## src/rtl/bcd_to_signed_bin.sv

```systemverilog
// Sequential BCD-to-two's-complement converter (reverse double-dabble, one shift per cycle).
// Feeds signed operands from the digit-entry front end to the multiplier.
module bcd_to_signed_bin #(
    parameter int DIGITS = 3,
    parameter int MAG_W  = 10,
    parameter int OUT_W  = 8
) (
    input  logic                  sys_clk,
    input  logic                  rst_n,
    input  logic [4*DIGITS-1:0]   bcd_in,
    input  logic                  sign_in,
    input  logic                  in_valid,
    output logic                  in_ready,
    output logic [OUT_W-1:0]      result,
    output logic                  err_digit,
    output logic                  err_range,
    output logic                  out_valid,
    input  logic                  out_ready
);

    localparam int WORK_W = 4*DIGITS + MAG_W;
    localparam int CNT_W  = $clog2(MAG_W + 1);

    localparam logic [1:0] IDLE  = 2'd0;
    localparam logic [1:0] SHIFT = 2'd1;
    localparam logic [1:0] RANGE = 2'd2;
    localparam logic [1:0] DONE  = 2'd3;

    localparam logic [CNT_W-1:0] LAST_SHIFT = CNT_W'(MAG_W - 1);
    localparam logic [MAG_W-1:0] POS_LIM    = MAG_W'(2**(OUT_W-1) - 1);
    localparam logic [MAG_W-1:0] NEG_LIM    = MAG_W'(2**(OUT_W-1));

    logic [1:0]        state;
    logic [WORK_W-1:0] work;
    logic [CNT_W-1:0]  cnt;
    logic              sign_q;

    function automatic logic has_bad_digit(input logic [4*DIGITS-1:0] bcd);
        logic bad;
        bad = 1'b0;
        for (int d = 0; d < DIGITS; d++) begin
            if (bcd[4*d +: 4] > 4'd9) bad = 1'b1;
        end
        return bad;
    endfunction

    // One reverse double-dabble step: shift right, then pull any digit >= 8 back by 3.
    function automatic logic [WORK_W-1:0] dabble_step(input logic [WORK_W-1:0] w);
        logic [WORK_W-1:0] s;
        s = w >> 1;
        for (int d = 0; d < DIGITS; d++) begin
            if (s[MAG_W + 4*d +: 4] >= 4'd8)
                s[MAG_W + 4*d +: 4] = s[MAG_W + 4*d +: 4] - 4'd3;
        end
        return s;
    endfunction

    // Returns {overflow, value}; value is forced to zero on overflow.
    function automatic logic [OUT_W:0] range_check(input logic neg, input logic [MAG_W-1:0] mag);
        logic signed [MAG_W:0] val;
        logic                  over;
        over = neg ? (mag > NEG_LIM) : (mag > POS_LIM);
        val  = neg ? -$signed({1'b0, mag}) : $signed({1'b0, mag});
        return over ? {1'b1, {OUT_W{1'b0}}} : {1'b0, val[OUT_W-1:0]};
    endfunction

    always_ff @(posedge sys_clk or negedge rst_n) begin
        if (!rst_n) begin
            state     <= IDLE;
            in_ready  <= 1'b1;
            out_valid <= 1'b0;
            result    <= '0;
            err_digit <= 1'b0;
            err_range <= 1'b0;
            work      <= '0;
            cnt       <= '0;
            sign_q    <= 1'b0;
        end else begin
            case (state)
                IDLE: begin
                    if (in_valid) begin
                        sign_q   <= sign_in;
                        in_ready <= 1'b0;
                        if (has_bad_digit(bcd_in)) begin
                            err_digit <= 1'b1;
                            err_range <= 1'b0;
                            result    <= '0;
                            out_valid <= 1'b1;
                            state     <= DONE;
                        end else begin
                            err_digit <= 1'b0;
                            err_range <= 1'b0;
                            work      <= {bcd_in, {MAG_W{1'b0}}};
                            cnt       <= '0;
                            state     <= SHIFT;
                        end
                    end
                end
                SHIFT: begin
                    work <= dabble_step(work);
                    cnt  <= cnt + 1'b1;
                    if (cnt == LAST_SHIFT) state <= RANGE;
                end
                // Low MAG_W bits of work now hold the unsigned magnitude.
                RANGE: begin
                    {err_range, result} <= range_check(sign_q, work[MAG_W-1:0]);
                    out_valid           <= 1'b1;
                    state               <= DONE;
                end
                DONE: begin
                    if (out_ready) begin
                        out_valid <= 1'b0;
                        in_ready  <= 1'b1;
                        state     <= IDLE;
                    end
                end
                default: state <= IDLE;
            endcase
        end
    end

endmodule
```

## config.mk

```make
export PLATFORM = ihp-sg13g2
export DESIGN_NAME = bcd_to_signed_bin
export DESIGN_NICKNAME = d
export VERILOG_FILES = /design/src/rtl/bcd_to_signed_bin.sv
export SDC_FILE = /design/constraint.sdc
export NUM_CORES = 1
export LEC_CHECK = 0
export ABC_CLOCK_PERIOD_IN_PS = 2400
export BUFFER_PORTS_ARGS = -buffer_cell sg13g2_buf_2
export CORE_MARGIN = 24
export CORE_UTILIZATION = 40
export DETAILED_ROUTE_END_ITERATION = 12
export GPL_TIMING_DRIVEN = 0
export PLACE_DENSITY = 0.56
export SLEW_MARGIN = 20
export SYNTH_ARGS = -nofsm -noshare
export SYNTH_HDL_FRONTEND = slang
export SYNTH_SLANG_ARGS = --single-unit
```

## constraint.sdc

```tcl
create_clock -name sys_clk -period 2.4 [get_ports sys_clk]
set_input_delay 0.24 -clock sys_clk [delete_from_list [all_inputs] [get_ports sys_clk]]
set_output_delay 0.24 -clock sys_clk [all_outputs]
set_load 0.1 [all_outputs]
```

==> results of run 1 <==
worst paths after layout:
check	start	endpoint	slack (ns)	depth (start not counted)
max in group asynchronous	rst_n	result[6]$_DFFE_PN0P_	1.50	4
hold reg to reg	err_range$_DFFE_PN0P_	err_range$_DFFE_PN0P_	0.29	2
hold / removal	sign_in	sign_q$_DFFE_PN0P_	0.18	3
setup reg to reg	state[1]$_DFFE_PN0P_	work[16]$_DFFE_PN0P_	0.84	8
setup / recovery	state[1]$_DFFE_PN0P_	work[16]$_DFFE_PN0P_	0.84	8
min in group asynchronous	rst_n	state[1]$_DFFE_PN0P_	0.38	2
kinds of logic (layout without fill, tap and decap cells):
kind of cell	Yosys count	count (layout)	synth area share [%]
DFF	41	41	53.9
and+or+nand+nor	73	73	16.4
AOI/OAI and AO/OA	60	60	15.9
muxes	3	3	1.56
xor gates and xnor gates	12	12	4.68
buffers and inverters	35	93	7.55
worst max-delay path: stages, from the launching register on:
cell and delay (ns):
dfrbpq_1 0.19, buf_8 0.08, buf_1 0.12, nor2b_1 0.09, nand4_1 0.29, nand2_1 0.17, buf_8 0.11, buf_1 0.18
mux2_2 0.22
layout make-up:
class                           count  area (sq um)
Fill cell                         518          4500
Sequential cell                    41          2010
Multi-Input combinational cell    148          1440
Timing Repair Buffer               42           356
Inverter                           26           142
Buffer                              9           140
Clock buffer                        9           131
Clock inverter                      7          38.1
cells in the final DEF (no fill, tap or decap):
cell type  Yosys  final
a21oi_2        1      1
buf_8          4      4
a21o_1         3      3
nand4_1        1      1
nor4_1         1      1
or3_1          1      1
nand2b_1       5      5
xnor2_1        9      9
dfrbpq_1      41     41
or4_1          2      2
and2_1         4      4
or2_1          5      5
nor2_1        10     10
buf_4          1     10
mux2_2         2      2
a22oi_1       12     12
a21oi_1       13     13
mux2_1         1      1
xor2_1         3      3
a221oi_1       2      2
nor3_1         8      8
buf_1          3     17
o21ai_1       29     29
buf_2          1     29
nand2_1       29     29
nand3_1        2      2
nor2b_1        5      5
inv_1         26     33
layer usage:
metal	global-route usage (%)	part of all wire [%]	routed length [um]	vias up
Metal5	0	0	0	-
Metal1	-	-	-	895
Metal4	0	0.14	9	0
Metal3	7.65	49	3120	4
Metal2	10.4	51	3250	720
power by group:
group | internal (mW) | switching, mW
Clock | 0.146 | 0.160
Combinational | 0.420 | 0.662
Sequential | 1.30 | 0.122
through the flow:
stage,hold WS (ns),utilization (%)
2_1_floorplan,0.262,-
3_3_place_gp,0.273,45.5
3_5_place_dp,0.277,46.6
4_1_cts,0.175,48.5
5_1_grt,0.158,48.5
6_report,0.177,48.5
sequential cells by signal, summed over array words and instances (netlist names):
signal / flops
in_ready: 1
out_valid: 1
work: 22
cnt: 4
result: 8
err_range: 1
state: 2
err_digit: 1
sign_q: 1
==> metrics.md, run 1 <==
| Metric | Value |
|---|---|
| Final worst slack | 0.839 ns |
| # diodes | 0 |
| Initial Utilization | 42.6% |
| Final ANT Viol Nets | 0 |
| Vias | 1,619 |
| Dominant synthesized flop cell | dfrbpq_1 |
| Status | complete, no violations |
| IO Pins | 29 |
| CORE AREA | 0.00875 sq mm |
| Congestion Overflow GR | 0 |
| Share of cells above drive strength 1 | 16.3% |
| Rel. slew slack | 85.8% |
| Worst slew pin tran | 0.357 ns |
| Worst EP required | 2.52 ns |
| Nets | 294 |
| Tap cells | 0 |
| Fin crit share | 65.0% |
| Drt total wl | 6380 um |
| Peak supply drop | 3.04 mV |
| Endpoint type of the worst setup path | flip-flop |
| Max Cap Violations | 0 |
| Design area | 0.00425 sq mm |
| Commonest cells post-synth | dfrbpq_1 (41), nand2_1 (29), o21ai_1 (29) |
| Power per Cell Area | 663 mW/mm^2 |
| RSZ-0062 raised after global routing | false |
| Post-CTS sizing | 0 |
| Die Height | 145 um |
| Die area | 0.0209 sq mm |
| Initial DRT Pass Iterations | 4 |
| Synth area leader | dfrbpq_1 |
| Row count | 24 |
| H-tree lvl count | 3 |
| Vias in the first global route | 1,737 |
| First-pass GRT wire length | 10,300 um |
| Most common cell in the netlist | dfrbpq_1 |
| Worst-Skew Late Latency | 0.23 ns |
| Reg clk slew, reported paths | 0.05 ns |
| Die W | 145 um |
| All-Layer GR Usage | 4.44% |
| Avg Cell Area, Syn | 16.6 sq um |
| Setup Slack @ Placement | 0.841 ns |
| CTS max path bufs | 2 |
| Crit Path Max Fanout | 8 |
| Final cell count without fillers | 282 |
| IO Port Bufs | 28 |
| Top-area cell type share of the netlist area | 53.9% |
| HPWL Detailed | 4910 um |
| Sequential-to-total area share from yosys stat | 53.9% |
| Placed Cells incl. Taps | 266 |
| 1st-iter DRT viols | 113 |
| # DRC | 0 |
| Design Power | 2.82 mW |
| Syn_nets | 241 |
| Post-Syn Area | 0.00372 sq mm |
| WS Path Type | flip-flop to flip-flop |
| Fin. Hold Viols | 0 |
| Root Driver | buf_4 |
| CP Data Arrival Time | 1.68 ns |
| Drt wl/cell | 22.6 um |
| DP Area | 0.00408 sq mm |
| Leak | 302 nW |
| Hold crit path type | primary input to flip-flop |
| Fin Setup TNS | 0 ns |
| Synth warn | 1 |
| Antenna violations before repair | 0 |
| GP Congestion | 0.493 |
| Setup-failing EPs final | 0 |
| CTS buffer count | 9 |
| Clock sinks | 41 |
| Hold_buf cts | 0 |
| Largest net degree at the start of global routing | 9 |
| Cells after Synth | 224 |
| CTS tree | done |
| Layout area overhead | 14.1% |
| Critical Path Start Type | flip-flop |
| Post-CTS Setup Bufs | 0 |
| Max-fanout violation count | 0 |
| Post-synth cell types | 28 |
| Pins over their slew limit | 0 |
| Clock Skews | 0.00480 ns |
| Vias per cell | 5.74 |
| Synth top area cells | dfrbpq_1 (54%), o21ai_1 (7.1%), nand2_1 (5.7%), inv_1 (3.8%), xnor2_1 (3.5%) |
| Fmax | 641 MHz |
| Post-synthesis register bit count | 41 |
| Min cycle time layout | 1.56 ns |
No activity file was read; power rests on OpenSTA's default activity.
==> run 2, diff against run 1 <==
--- a/config.mk
+++ b/config.mk
@@ -5,13 +5,13 @@
 export SDC_FILE = /design/constraint.sdc
 export NUM_CORES = 1
 export LEC_CHECK = 0
-export ABC_CLOCK_PERIOD_IN_PS = 2400
+export ABC_CLOCK_PERIOD_IN_PS = 1300
 export BUFFER_PORTS_ARGS = -buffer_cell sg13g2_buf_2
 export CORE_MARGIN = 24
 export CORE_UTILIZATION = 40
 export DETAILED_ROUTE_END_ITERATION = 12
 export GPL_TIMING_DRIVEN = 0
-export PLACE_DENSITY = 0.56
+export PLACE_DENSITY = 0.58
 export SLEW_MARGIN = 20
 export SYNTH_ARGS = -nofsm -noshare
 export SYNTH_HDL_FRONTEND = slang
==> constraint.sdc (replaced) <==
create_clock -name sys_clk -period 1.3 [get_ports sys_clk]
set_input_delay 0.13 -clock sys_clk [delete_from_list [all_inputs] [get_ports sys_clk]]
set_output_delay 0.13 -clock sys_clk [all_outputs]
set_load 0.1 [all_outputs]
==> run 2 against run 1 <==
Routed wire length up 2.6%. Sequential share of layout area down 1.1 points. First-iteration DRC count down 6.2%. Sequential power up 85%. Highest routed layer unchanged. Global-route usage up 0.13 points. Setup slack worse by 0.73 ns. Clock power up 87%. Power up 89%. Fmax up 31%. Design area up 2.3%.
==> metrics.md, run 2 (synthesis gave the netlist of run 1 again) <==
| Metric | Value |
|---|---|
| Status | complete, no violations |
| Critical Path Start Type | flip-flop |
| Max stage delay cell, worst path | dfrbpq_1 |
| 1st-iter DRT viols | 106 |
| H-tree lvl count | 3 |
| Commonest non-fill, non-tap cell in the layout | dfrbpq_1 |
| Vias per cell | 5.73 |
| CTS max path bufs | 2 |
| Final ANT Viol Nets | 0 |
| Max Cap Violations | 0 |
| Vias in the first global route | 1,737 |
| Most common cell on crit path | buf_4 |
| HPWL Detailed | 4990 um |
| Worst slew pin tran | 0.330 ns |
| # DRC | 0 |
| Fmax | 840 MHz |
| IO Port Bufs | 28 |
| First-pass GRT wire length | 10,700 um |
| Register with the most flip-flops | work |
| Rel. slew slack | 86.9% |
| DP Area | 0.00409 sq mm |
| All-Layer GR Usage | 4.57% |
| Total length of routed Metal4 wires | 35 um |
| Internal power | 3.52 mW |
| Peak supply drop | 7.41 mV |
| CP delay by family, top | buffers and inverters |
| Share of cells above drive strength 1 | 19.7% |
| Row count | 24 |
| Layout filler cell count | 545 |
| CTS tree | done |
| CP Cell Sequence | buf_8, buf_4, nand2b_1, buf_2, and2_1, buf_4, buf_8, buf_4, nand2_1, o21ai_1 |
| Layout area overhead | 16.8% |
| Fin crit share | 91.6% |
| Logic gate share of total power | 39.5% |
| Crit Path Max Fanout | 8 |
| Die W | 145 um |
| Max FFs per register | 22 |
| Clock Skews | 0.00896 ns |
| CORE AREA | 0.00875 sq mm |
| Worst-Skew Late Latency | 0.23 ns |
| Largest net degree at the start of global routing | 9 |
| GP Congestion | 0.497 |
| CP Data Arrival Time | 1.29 ns |
| Clock sinks | 41 |
| Endpoint type of the worst setup path | flip-flop |
| Root Driver | buf_4 |
| Tap cells | 0 |
| CP bufs+invs | 6 |
| Wl on Metal2 | 3330 um |
| Top sig layer | Metal4 |
| WL Metal3 | 3180 um |
| Flop pwr share | 49.7% |
| Die Height | 145 um |
| Setup Slack @ Placement | -0.248 ns |
| CTS buffer count | 9 |
| Switching pwr | 1.79 mW |
| Drt total wl | 6540 um |
| Worst EP required | 1.40 ns |
| Commonest non-fill, non-tap cells in the layout | dfrbpq_1 (41), buf_2 (34), inv_1 (33) |
| Pins over their slew limit | 0 |
| Final worst slack | 0.110 ns |
| Largest regs | work (22), result (8), cnt (4) |
| Congestion Overflow GR | 0 |
| Slowest Stage Delay on Critical Path | 0.19 ns |
| Power per Cell Area | 1220 mW/mm^2 |
| Max-fanout violation count | 0 |
| Drt wl/cell | 22.6 um |
| Reg clk slew, reported paths | 0.05 ns |
| Fin. Hold Viols | 0 |
| Design area | 0.00435 sq mm |
| Clock power share | 10.8% |
| RSZ-0062 raised after global routing | true |
| # diodes | 0 |
| Vias | 1,663 |
| IO Pins | 29 |
| Nets | 302 |
| Die area | 0.0209 sq mm |
| Initial Utilization | 42.6% |
| Setup-failing EPs final | 0 |
| Leak | 292 nW |
| WS Path Type | flip-flop to flip-flop |
| Sw Share | 33.7% |
| Antenna violations before repair | 0 |
| Hold crit path type | primary input to flip-flop |
| Min cycle time layout | 1.19 ns |
| Initial DRT Pass Iterations | 4 |
run 2: changes by cell type in the layout (fill, tap and decap cells not counted), sizes merged:
| cell | before | now |
|---|---|---|
| buf | 60 | 68 |
run 2: final timing paths:
kind / depth (start not counted) / start / end / slack, ns
hold / removal: 3 / sign_in / sign_q$_DFFE_PN0P_ / 0.08
setup / recovery: 10 / state[1]$_DFFE_PN0P_ / work[19]$_DFFE_PN0P_ / 0.11
max in group asynchronous: 3 / rst_n / state[1]$_DFFE_PN0P_ / 0.78
min in group asynchronous: 3 / rst_n / in_ready$_DFFE_PN1P_ / 0.39
hold reg to reg: 2 / err_range$_DFFE_PN0P_ / err_range$_DFFE_PN0P_ / 0.29
setup reg to reg: 10 / state[1]$_DFFE_PN0P_ / work[19]$_DFFE_PN0P_ / 0.11
run 2: layout make-up:
type	instances	area, sq um	area share, %
Sequential cell	41	2010	46.2
Multi-Input combinational cell	148	1450	33.2
Timing Repair Buffer	50	445	10.2
Inverter	26	142	3.25
Buffer	9	140	3.21
Clock buffer	9	131	3.00
Clock inverter	7	38.1	0.876
run 2: metrics by stage:
stage / instances / hold slack (ns) / power, mW / TNS [ns] / utilization (%)
2_1_floorplan: 224 / 0.226 / 4.21 / 0 / -
3_3_place_gp: 252 / 0.277 / 4.60 / 0 / 45.5
3_5_place_dp: 267 / 0.280 / 4.67 / -2.04 / 46.7
4_1_cts: 288 / 0.0696 / 5.30 / 0 / 49.3
5_1_grt: 290 / 0.0630 / 5.64 / -0.0105 / 49.7
6_report: 290 / 0.0767 / 5.31 / 0 / 49.7
run 2: timing repair:
item	in CTS	in global routing
endpoints found under the setup margin	18	20
gates resized for setup	7	6
pin swaps	1	0
setup buffers	5	2
hold buffers	0	0
run 2: power groups by stage:
stage	sequential [mW]	combinational [mW]	clock, mW
after floorplan	2.99	1.21	0
after global placement	2.65	1.95	0
after detailed placement	2.66	2.01	0
after CTS	2.64	2.07	0.588
after global routing	2.69	2.31	0.642
final	2.64	2.10	0.574
run 2: tightest hold or removal path, cell delays in order:
cell	delay [ns]
buf_2	0.06
nand2_1	0.03
o21ai_1	0.04
run 2: routing by layer:
layer,vias to the layer above,track usage (%)
Metal1,913,-
Metal5,-,0
Metal3,15,7.79
Metal4,0,0
Metal2,735,10.8
==> run 3, diff against run 2 <==
--- a/config.mk
+++ b/config.mk
@@ -11,6 +11,7 @@
 export CORE_UTILIZATION = 40
 export DETAILED_ROUTE_END_ITERATION = 12
 export GPL_TIMING_DRIVEN = 0
+export MAX_ROUTING_LAYER = Metal4
 export PLACE_DENSITY = 0.58
 export SLEW_MARGIN = 20
 export SYNTH_ARGS = -nofsm -noshare
==> run 3 against run 2 <==
Die area unchanged. Combinational power about the same. Clock power about the same. Design area increased by 0.88%. Critical path type unchanged. Critical endpoint is now work[20]$_DFFE_PN0P_.
==> metrics.md, run 3 (synthesis gave the netlist of run 1 again) <==
| Metric | Value |
|---|---|
| Sw Share | 33.8% |
| Worst r2r src | state[1]$_DFFE_PN0P_ |
| Design area | 0.00439 sq mm |
| CP delay by family, top | buffers and inverters |
| Setup-failing EPs final | 0 |
| Vias per cell | 5.68 |
| Pins over their slew limit | 0 |
| HPWL Detailed | 4990 um |
| Drt wl/cell | 22.6 um |
| CP bufs+invs | 6 |
| Max Cap Violations | 0 |
| Initial Utilization | 42.6% |
| Share of cells above drive strength 1 | 20.5% |
| Min-delay src | sign_in |
| RSZ-0062 raised after global routing | false |
| Leak | 288 nW |
| Slowest Stage Delay on Critical Path | 0.19 ns |
| Max FFs per register | 22 |
| All-Layer GR Usage | 6.34% |
| # diodes | 0 |
| Switching pwr | 1.80 mW |
| H-tree lvl count | 3 |
| Congestion Overflow GR | 0 |
| GP Congestion | 0.614 |
| Die area | 0.0209 sq mm |
| Worst-Skew Late Latency | 0.23 ns |
| Crit Path Max Fanout | 8 |
| Hold_buf cts | 0 |
| Initial DRT Pass Iterations | 3 |
| Largest regs | work (22), result (8), cnt (4) |
| CP Data Arrival Time | 1.28 ns |
| CP Cell Sequence | buf_8, buf_4, nand2b_2, buf_2, and2_1, buf_4, buf_8, buf_4, nand2_1, o21ai_1 |
| Drt total wl | 6610 um |
| Fmax | 844 MHz |
| Vias | 1,663 |
| Register with the most flip-flops | work |
| Depth of the worst hold-timing path | 3 |
| Final ANT Viol Nets | 0 |
| Fin. Hold Viols | 0 |
| Fin crit share | 91.1% |
| FF-to-FF End | work[20]$_DFFE_PN0P_ |
| Design Power | 5.34 mW |
| Antenna violations before repair | 0 |
| DP Area | 0.00409 sq mm |
| Power per Cell Area | 1220 mW/mm^2 |
| Status | complete, no violations |
| IO Pins | 29 |
| # DRC | 0 |
| Clock power share | 10.8% |
| Tap cells | 0 |
| Critical Path Stages | 10 |
| Hold EP | sign_q$_DFFE_PN0P_ |
| Root Driver | buf_4 |
| Worst R2R Path Depth | 10 |
| Max-fanout violation count | 0 |
| Clock Skews | 0.00947 ns |
| Max stage delay cell, worst path | dfrbpq_1 |
| Endpoint type of the worst setup path | flip-flop |
| Commonest non-fill, non-tap cells in the layout | dfrbpq_1 (41), buf_2 (34), inv_1 (33) |
| Logic gate share of total power | 39.8% |
| Rel. slew slack | 86.9% |
| R2r setup slk | 0.12 ns |
| WS Path Type | flip-flop to flip-flop |
| CORE AREA | 0.00875 sq mm |
| Layout area overhead | 17.8% |
| Commonest non-fill, non-tap cell in the layout | dfrbpq_1 |
| CTS tree | done |
| Reg clk slew, reported paths | 0.05 ns |
| Vias in the first global route | 1,754 |
| Largest net degree at the start of global routing | 9 |
| Internal power | 3.54 mW |
| Nets | 305 |
| Clock sinks | 41 |
| Flop pwr share | 49.4% |
| IO Port Bufs | 28 |
| First-pass GRT wire length | 10,700 um |
| Worst slew pin tran | 0.328 ns |
| CTS buffer count | 9 |
| Worst EP required | 1.40 ns |
| 1st-iter DRT viols | 90 |
| Die W | 145 um |
| Row count | 24 |
| Peak supply drop | 7.41 mV |
| Most common cell on crit path | buf_4 |
| Layout filler cell count | 552 |
| Die Height | 145 um |
| Min cycle time layout | 1.18 ns |
| Critical Path Start Type | flip-flop |
| CTS max path bufs | 2 |
| Hold crit path type | primary input to flip-flop |
==> run 3: cell types whose count changed in the layout (fill, tap and decap cells not counted), sizes merged <==
cell,previous run,this run
buf,68,71
==> run 3: worst max path at each step <==
stage,from,slack (ns),end
2_1_floorplan,state[1]$_DFFE_PN0P_,0.28,work[12]$_DFFE_PN0P_
3_3_place_gp,bcd_in[5],0.04,work[16]$_DFFE_PN0P_
3_5_place_dp,state[1]$_DFFE_PN0P_,-0.25,work[16]$_DFFE_PN0P_
4_1_cts,state[0]$_DFFE_PN0P_,0.009,work[15]$_DFFE_PN0P_
5_1_grt,state[1]$_DFFE_PN0P_,0.007,work[8]$_DFFE_PN0P_
6_report,state[1]$_DFFE_PN0P_,0.12,work[20]$_DFFE_PN0P_
==> run 3: repair_timing <==
item	CTS	global route
endpoints found under the setup margin	18	20
setup buffers	5	5
endpoints found under the hold margin	0	0
resized for setup	7	9
pin swaps	1	0
==> run 3: power by group through the flow <==
stage          Sequential, mW  Clock [mW]  Combinational, mW
2_1_floorplan            2.99           0               1.21
3_3_place_gp             2.65           0               1.95
3_5_place_dp             2.66           0               2.01
4_1_cts                  2.64       0.588               2.07
5_1_grt                  2.69       0.642               2.34
6_report                 2.64       0.575               2.13
==> run 3: area by class of cell <==
class,instances,area (sq um),area share (%)
buffer,9,140,3.18
clock buffer,9,131,2.98
timing repair buffer,53,466,10.6
multi-input combinational,148,1460,33.3
inverter,26,142,3.23
sequential,41,2010,45.8
clock inverter,7,38.1,0.868
==> run 3: through the flow <==
stage,TNS (ns),setup slack [ns],std cells,hold WS [ns],utilization [%]
detailed placement,-2.04,-0.248,267,0.280,46.7
floorplan,0,0.278,224,0.226,-
finish,0,0.115,293,0.0737,50.1
global placement,0,0.0391,252,0.277,45.5
CTS,0,0.00924,288,0.0696,49.3
global route,0,0.00740,293,0.0626,50.1
==> run 3: per-layer routing <==
metal | GRT usage [%] | wire length, um | vias to the layer above | part of all wire, %
Metal5 | - | 0 | - | 0
Metal4 | 0 | 26 | 0 | 0.39
Metal3 | 7.77 | 3190 | 12 | 48
Metal2 | 10.8 | 3400 | 731 | 51
Metal1 | - | - | 920 | -
==> run 3: tightest hold or removal path, stage by stage <==
cell     delay, ns
buf_2         0.06
nand2_1       0.03
o21ai_1       0.04
